**config.mk**
```make
export PLATFORM = ihp-sg13g2
export DESIGN_NAME = decoder_3to8_pulse
export DESIGN_NICKNAME = d
export VERILOG_FILES = /design/src/rtl/dec_pkg.sv /design/src/rtl/dec_pulse_timer.sv /design/src/rtl/decoder_3to8_pulse.sv
export SDC_FILE = /design/constraint.sdc
export NUM_CORES = 1
export LEC_CHECK = 0
export BUFFER_PORTS_ARGS = -buffer_cell sg13g2_buf_2
export CAP_MARGIN = 20
export CORE_AREA = 18 18 81 84
export CTS_BUF_LIST = sg13g2_buf_4
export DETAILED_ROUTE_END_ITERATION = 8
export DIE_AREA = 0 0 99 102
export HOLD_SLACK_MARGIN = 0.05
export PLACE_DENSITY = 0.79
export SETUP_SLACK_MARGIN = 0.15
export SYNTH_ARGS = -nofsm -noshare
export SYNTH_HDL_FRONTEND = slang
export SYNTH_SLANG_ARGS = --single-unit
```
**constraint.sdc**
```tcl
create_clock -name clk -period 1.13 [get_ports clk]
set_input_delay 0.226 -clock clk [delete_from_list [all_inputs] [get_ports clk]]
set_output_delay 0.226 -clock clk [all_outputs]
set_load 0.02 [all_outputs]
```
**src/rtl/dec_pkg.sv**
```systemverilog
// dec_pkg: shared types, widths and helpers for the 3-to-8 pulse decoder.
//   dec_state_e    : IDLE / DRIVE / GAP state encoding
//   CODE_W, OUT_W  : code and strobe widths
//   code_to_onehot : binary code to one-hot strobe
//   even_parity_ok : even-parity check over code bits plus parity bit
package dec_pkg;

  localparam int CODE_W = 3;
  localparam int OUT_W  = 8;

  typedef enum logic [1:0] {
    IDLE  = 2'd0,
    DRIVE = 2'd1,
    GAP   = 2'd2
  } dec_state_e;

  function automatic logic [OUT_W-1:0] code_to_onehot(input logic [CODE_W-1:0] code);
    logic [OUT_W-1:0] one;
    one = {{(OUT_W-1){1'b0}}, 1'b1};
    return one << code;
  endfunction

  // True when the XOR over all bits is zero, i.e. the word has even parity.
  function automatic logic even_parity_ok(input logic [CODE_W:0] bits);
    return ~(^bits);
  endfunction

endpackage

```
**src/rtl/dec_pulse_timer.sv**
```systemverilog
// dec_pulse_timer: loadable down-counter shared by the DRIVE and GAP phases.
//   clk, rst     : clock, asynchronous active-high reset (count -> 0)
//   load_i       : load load_val_i this edge (wins over dec_i)
//   load_val_i   : value to load
//   dec_i        : decrement this edge; holds at zero instead of wrapping
//   zero_o       : count is zero
module dec_pulse_timer #(
  parameter int W = 3
) (
  input  logic         clk,
  input  logic         rst,
  input  logic         load_i,
  input  logic [W-1:0] load_val_i,
  input  logic         dec_i,
  output logic         zero_o
);

  logic [W-1:0] cnt_q;
  logic [W-1:0] cnt_d;

  // Next count: load has priority, decrement saturates at zero.
  always_comb begin
    cnt_d = cnt_q;
    if (load_i) begin
      cnt_d = load_val_i;
    end else if (dec_i && (cnt_q != {W{1'b0}})) begin
      cnt_d = cnt_q - {{(W-1){1'b0}}, 1'b1};
    end else begin
      cnt_d = cnt_q;
    end
  end

  // Count register.
  always_ff @(posedge clk or posedge rst) begin
    if (rst) begin
      cnt_q <= {W{1'b0}};
    end else begin
      cnt_q <= cnt_d;
    end
  end

  assign zero_o = (cnt_q == {W{1'b0}});

endmodule

```
**src/rtl/decoder_3to8_pulse.sv**
```systemverilog
// decoder_3to8_pulse: registered 3-to-8 decoder with a timed strobe.
// An accepted code {x,y,z} lights d[code] for PULSE_LEN cycles, then d stays
// low for GAP_LEN cycles before the next code can be accepted.
//   clk, rst       : clock, asynchronous active-high reset
//   en             : gates acceptance only
//   in_valid/ready : code handshake; in_ready = IDLE && en (combinational)
//   x, y, z        : code bits (x = MSB)
//   d              : registered one-hot strobe
//   busy, done     : registered phase flags (done marks the last d-high cycle)
//   dec_count      : registered count of accepted codes, wraps at 256
// Optional macro DEC_PARITY_EN adds input p (even parity over {x,y,z,p}) and
// output err; a code with bad parity is consumed but not decoded.
module decoder_3to8_pulse
  import dec_pkg::*;
#(
  parameter int PULSE_LEN = 4,
  parameter int GAP_LEN   = 1
) (
  input  logic             clk,
  input  logic             rst,
  input  logic             en,
  input  logic             in_valid,
  output logic             in_ready,
  input  logic             x,
  input  logic             y,
  input  logic             z,
`ifdef DEC_PARITY_EN
  input  logic             p,
  output logic             err,
`endif
  output logic [OUT_W-1:0] d,
  output logic             busy,
  output logic             done,
  output logic [7:0]       dec_count
);

  localparam int MAX_LEN   = (PULSE_LEN > GAP_LEN) ? PULSE_LEN : GAP_LEN;
  localparam int TW        = $clog2(MAX_LEN + 1);
  // GAP_LEN == 0 never loads the gap value; clamp so no negative is formed.
  localparam int GAP_LOAD  = (GAP_LEN > 0) ? GAP_LEN - 1 : 0;
  localparam logic [TW-1:0] PULSE_LOAD_V = TW'(PULSE_LEN - 1);
  localparam logic [TW-1:0] GAP_LOAD_V   = TW'(GAP_LOAD);

  dec_state_e        state_q, state_d;
  logic [CODE_W-1:0] code_q, code_d;
  logic [OUT_W-1:0]  d_q;
  logic              busy_q;
  logic              done_q;
  logic [7:0]        dec_count_q;
  logic              err_q;

  logic              accept;
  logic              code_ok;
  logic              tmr_load;
  logic [TW-1:0]     tmr_val;
  logic              tmr_dec;
  logic              tmr_zero;

  assign in_ready = (state_q == IDLE) && en;
  assign accept   = in_valid && in_ready;

`ifdef DEC_PARITY_EN
  assign code_ok = even_parity_ok({x, y, z, p});
  assign err     = err_q;
`else
  assign code_ok = 1'b1;
`endif

  dec_pulse_timer #(.W(TW)) u_timer (
    .clk        (clk),
    .rst        (rst),
    .load_i     (tmr_load),
    .load_val_i (tmr_val),
    .dec_i      (tmr_dec),
    .zero_o     (tmr_zero)
  );

  // Next-state, code latch and timer control.
  always_comb begin
    state_d  = state_q;
    code_d   = code_q;
    tmr_load = 1'b0;
    tmr_val  = {TW{1'b0}};
    tmr_dec  = 1'b0;
    case (state_q)
      IDLE: begin
        if (accept && code_ok) begin
          code_d   = {x, y, z};
          tmr_load = 1'b1;
          tmr_val  = PULSE_LOAD_V;
          state_d  = DRIVE;
        end else begin
          state_d  = IDLE;
        end
      end
      DRIVE: begin
        if (tmr_zero) begin
          if (GAP_LEN > 0) begin
            tmr_load = 1'b1;
            tmr_val  = GAP_LOAD_V;
            state_d  = GAP;
          end else begin
            state_d  = IDLE;
          end
        end else begin
          tmr_dec = 1'b1;
        end
      end
      GAP: begin
        if (tmr_zero) begin
          state_d = IDLE;
        end else begin
          tmr_dec = 1'b1;
        end
      end
      default: begin
        state_d = IDLE;
      end
    endcase
  end

  // State and latched code.
  always_ff @(posedge clk or posedge rst) begin
    if (rst) begin
      state_q <= IDLE;
      code_q  <= {CODE_W{1'b0}};
    end else begin
      state_q <= state_d;
      code_q  <= code_d;
    end
  end

  // Registered outputs, each one cycle behind the state that produces it.
  always_ff @(posedge clk or posedge rst) begin
    if (rst) begin
      d_q         <= {OUT_W{1'b0}};
      busy_q      <= 1'b0;
      done_q      <= 1'b0;
      dec_count_q <= 8'd0;
      err_q       <= 1'b0;
    end else begin
      d_q    <= (state_q == DRIVE) ? code_to_onehot(code_q) : {OUT_W{1'b0}};
      busy_q <= (state_q != IDLE);
      done_q <= (state_q == DRIVE) && tmr_zero;
      if (accept && code_ok) begin
        dec_count_q <= dec_count_q + 8'd1;
      end else begin
        dec_count_q <= dec_count_q;
      end
      err_q  <= accept && !code_ok;
    end
  end

  assign d         = d_q;
  assign busy      = busy_q;
  assign done      = done_q;
  assign dec_count = dec_count_q;

`ifndef DEC_PARITY_EN
  // err_q only drives a port when parity checking is built in.
  logic unused_err;
  assign unused_err = err_q;
`endif

endmodule
```
==> impl_metrics.toml <==
[status]
outcome = "completed"

[die]
start_util = 0.4738
dieArea_um2 = 10100
tapCellCount = 0
fp.dieH_um = 102
rows = 17
dieWidth_um = 99
num_io_pins = 26
coreArea_um2 = 4010

[final_layout]
final_cells = 125
syn_to_final_growth_pct = 19.77
final_nets = 132
seq_area_um2 = 1274
drive_gt1_frac = 0.2880
fill_cells = 215
diodes = 0
multi_input_area_um2 = 604.2

[critical_path]
crit_slowest_cell = "dfrbpq_1"
r2r-end = "dec_count[7]"
cp_slowest_stage_delay_ns = 0.23
critPathLaunchType = "flop"
reg2regPathDepth = 5
end_kind = "output port"
crit_required_ns = 0.90
cp.arrival_ns = 0.68
crit_type = "reg -> out"
worstPathCellList = "nor2_2, and2_1, buf_2"
reg2reg_slack_ns = 0.24
critPathMaxFanout = 5
rr_startpoint = "state_q[0]"

[timing]
fanout_violations = 0
rsz0062_at_grt = "no"
whs_ns = 0.2234
hold_viol = 0
setup-tns-final_ns = 0
worst_pin_slew_ns = 0.2134
period_share = 0.8032
post-route-worst-setup-slack_ns = 0.2224
fmax_ghz = 1.102
slew_violations = 0
final.setup_skew_ns = 0.004073
relSlewSlack = 0.9149
period_needed_ns = 0.9076
setup-violations-final = 0

[logic_synthesis]
ys_warn_count = 1
yosysTopAreaCellShare = 0.6705
synthTopCellsByArea = "dfrbpq_1, xnor2_1, nor3_1, nor4_1, mux2_1"
ys_ff_latch = 26
synth_cells = 86
syn-cell-area_um2 = 1900
post-synth-top-count-cell = "dfrbpq_1"
syn-mean-instance-area_um2 = 22.09
synth_fp_nets = 93
yosys_most_used_dff = "dfrbpq_1"
synthTopCellsByCount = "dfrbpq_1, nor3_1, nand3_1, xnor2_1, nor4_1"
ys_types = 21
synth_area_leader_cell = "dfrbpq_1"
ys_seq_area_frac = 0.6705

[global_routing]
grt_max_degree = 9
grt_usage = 0.04193
grt_pass1_wl_um = 4384
antenna_found_initial = 0
grt_overflow_total = 0
grt_pass1_vias = 718

[power_and_ir_drop]
totalPowerFinal_mw = 2.826
p_leak_nw = 120.3
power_density_nw_per_um2 = 1242
ir_drop_mv = 11.13

[place]
numPortBuffers = 25
place_inst = 115
globalplace.congestion = 0.4512
dp_hpwl_um = 2092
pre_cts_slack_ns = 0.2191

[min_path]
hp-start = "z"
holdPathEnd = "code_q[0]"
hold_depth = 2
hold_class = "in -> reg"

[routing]
routed_wl_um = 2773
route.detailed.drc = 0
avgRoutedWirePerCell_um = 22.18
first_pass_iters = 4
viasPerCell = 5.496
vias = 687
drt_iter0_markers = 38
ant_nets = 0

[clock_tree]
cts_tree = "built"
ctsLongestPathBuffers = 2
cts_hold_buffers = 0
ctsHtreeMaxLevel = 2
insertion_delay_ns = 0.19
cts_inserted_buffers = 5
clkTransAtPathRegs_ns = 0.05
cts.sinks = 26
root_buffer = "buf_4"

[job]
maxCapViolCount = 0
[how the worst max path moves through the flow]
stage                     slack [ns]           end  cells after the start         start
after CTS                       0.20  dec_count[6]                      3  dec_count[2]
final                           0.22      in_ready                      3    state_q[0]
after global placement          0.26  dec_count[7]                      4    state_q[0]
after global routing            0.16      in_ready                      3    state_q[0]
after detailed placement        0.22  dec_count[6]                      3  dec_count[2]
after floorplan                 0.25          busy                      1           rst
[repair_timing]
| action | CTS | global route |
|---|---|---|
| gates cloned | 0 | 0 |
| setup buffers | 2 | 1 |
| pin swaps | 1 | 1 |
| resized for setup | 0 | 1 |
| setup endpoints to repair | 1 | 1 |
[kinds of logic (layout without fill, tap and decap cells)]
group | after synthesis | in the layout | share of synthesized area
flip-flops | 26 | 26 | 0.6705
AND/OR/NAND/NOR | 41 | 41 | 0.2053
buffers and inverters | 5 | 44 | 0.01719
multiplexers | 3 | 3 | 0.02865
XOR/XNOR | 9 | 9 | 0.06877
AO/OA/AOI/OAI | 2 | 2 | 0.009551
[critical path: cells and delay by family (launching register included)]
| kind | cells | cell delay [ns] |
|---|---|---|
| AND/OR/NAND/NOR | 2 | 0.16 |
| flip-flops | 1 | 0.23 |
| buffers and inverters | 1 | 0.09 |
[report_power, final]
group / total, mW / internal [mW] / switching [mW]
sequential: 1.83 / 1.65 / 0.181
combinational: 0.652 / 0.293 / 0.359
clock: 0.348 / 0.169 / 0.179
total: 2.83 / 2.11 / 0.719
[registers in the layout (all words and copies together) (netlist names)]
| register | flops |
|---|---|
| dec_count | 8 |
| busy | 1 |
| state_q | 2 |
| d | 8 |
| done | 1 |
| code_q | 3 |
| u_timer.cnt_q | 3 |
[layout make-up]
| type | count | share of cell area |
|---|---|---|
| clock buffer | 5 | 0.03190 |
| clock inverter | 2 | 0.004785 |
| inverter | 5 | 0.01435 |
| multi-input combinational | 55 | 0.2655 |
| sequential | 26 | 0.5598 |
| timing repair buffer | 32 | 0.1236 |
[through the flow]
stage	cell area [um2]	utilization
2_1_floorplan	1900	-
3_3_place_gp	2156	0.5376
3_5_place_dp	2156	0.5376
4_1_cts	2255	0.5624
5_1_grt	2275	0.5674
6_report	2275	0.5674
[routing by layer]
layer   share of wire  track usage  routed length (um)
Metal4         0.0076            0                  21
Metal5              0            0                   0
Metal2           0.61       0.1157                1678
Metal3           0.39      0.05797                1072
[layout by cell type, fill, tap and decap left out, types with 5 or more instances in the layout]
master,count
dfrbpq_1,26
xnor2_1,6
nand3_1,6
inv_1,6
nor3_1,7
buf_1,5
buf_2,27
buf_4,5
Power figures use the tool's default switching activity.
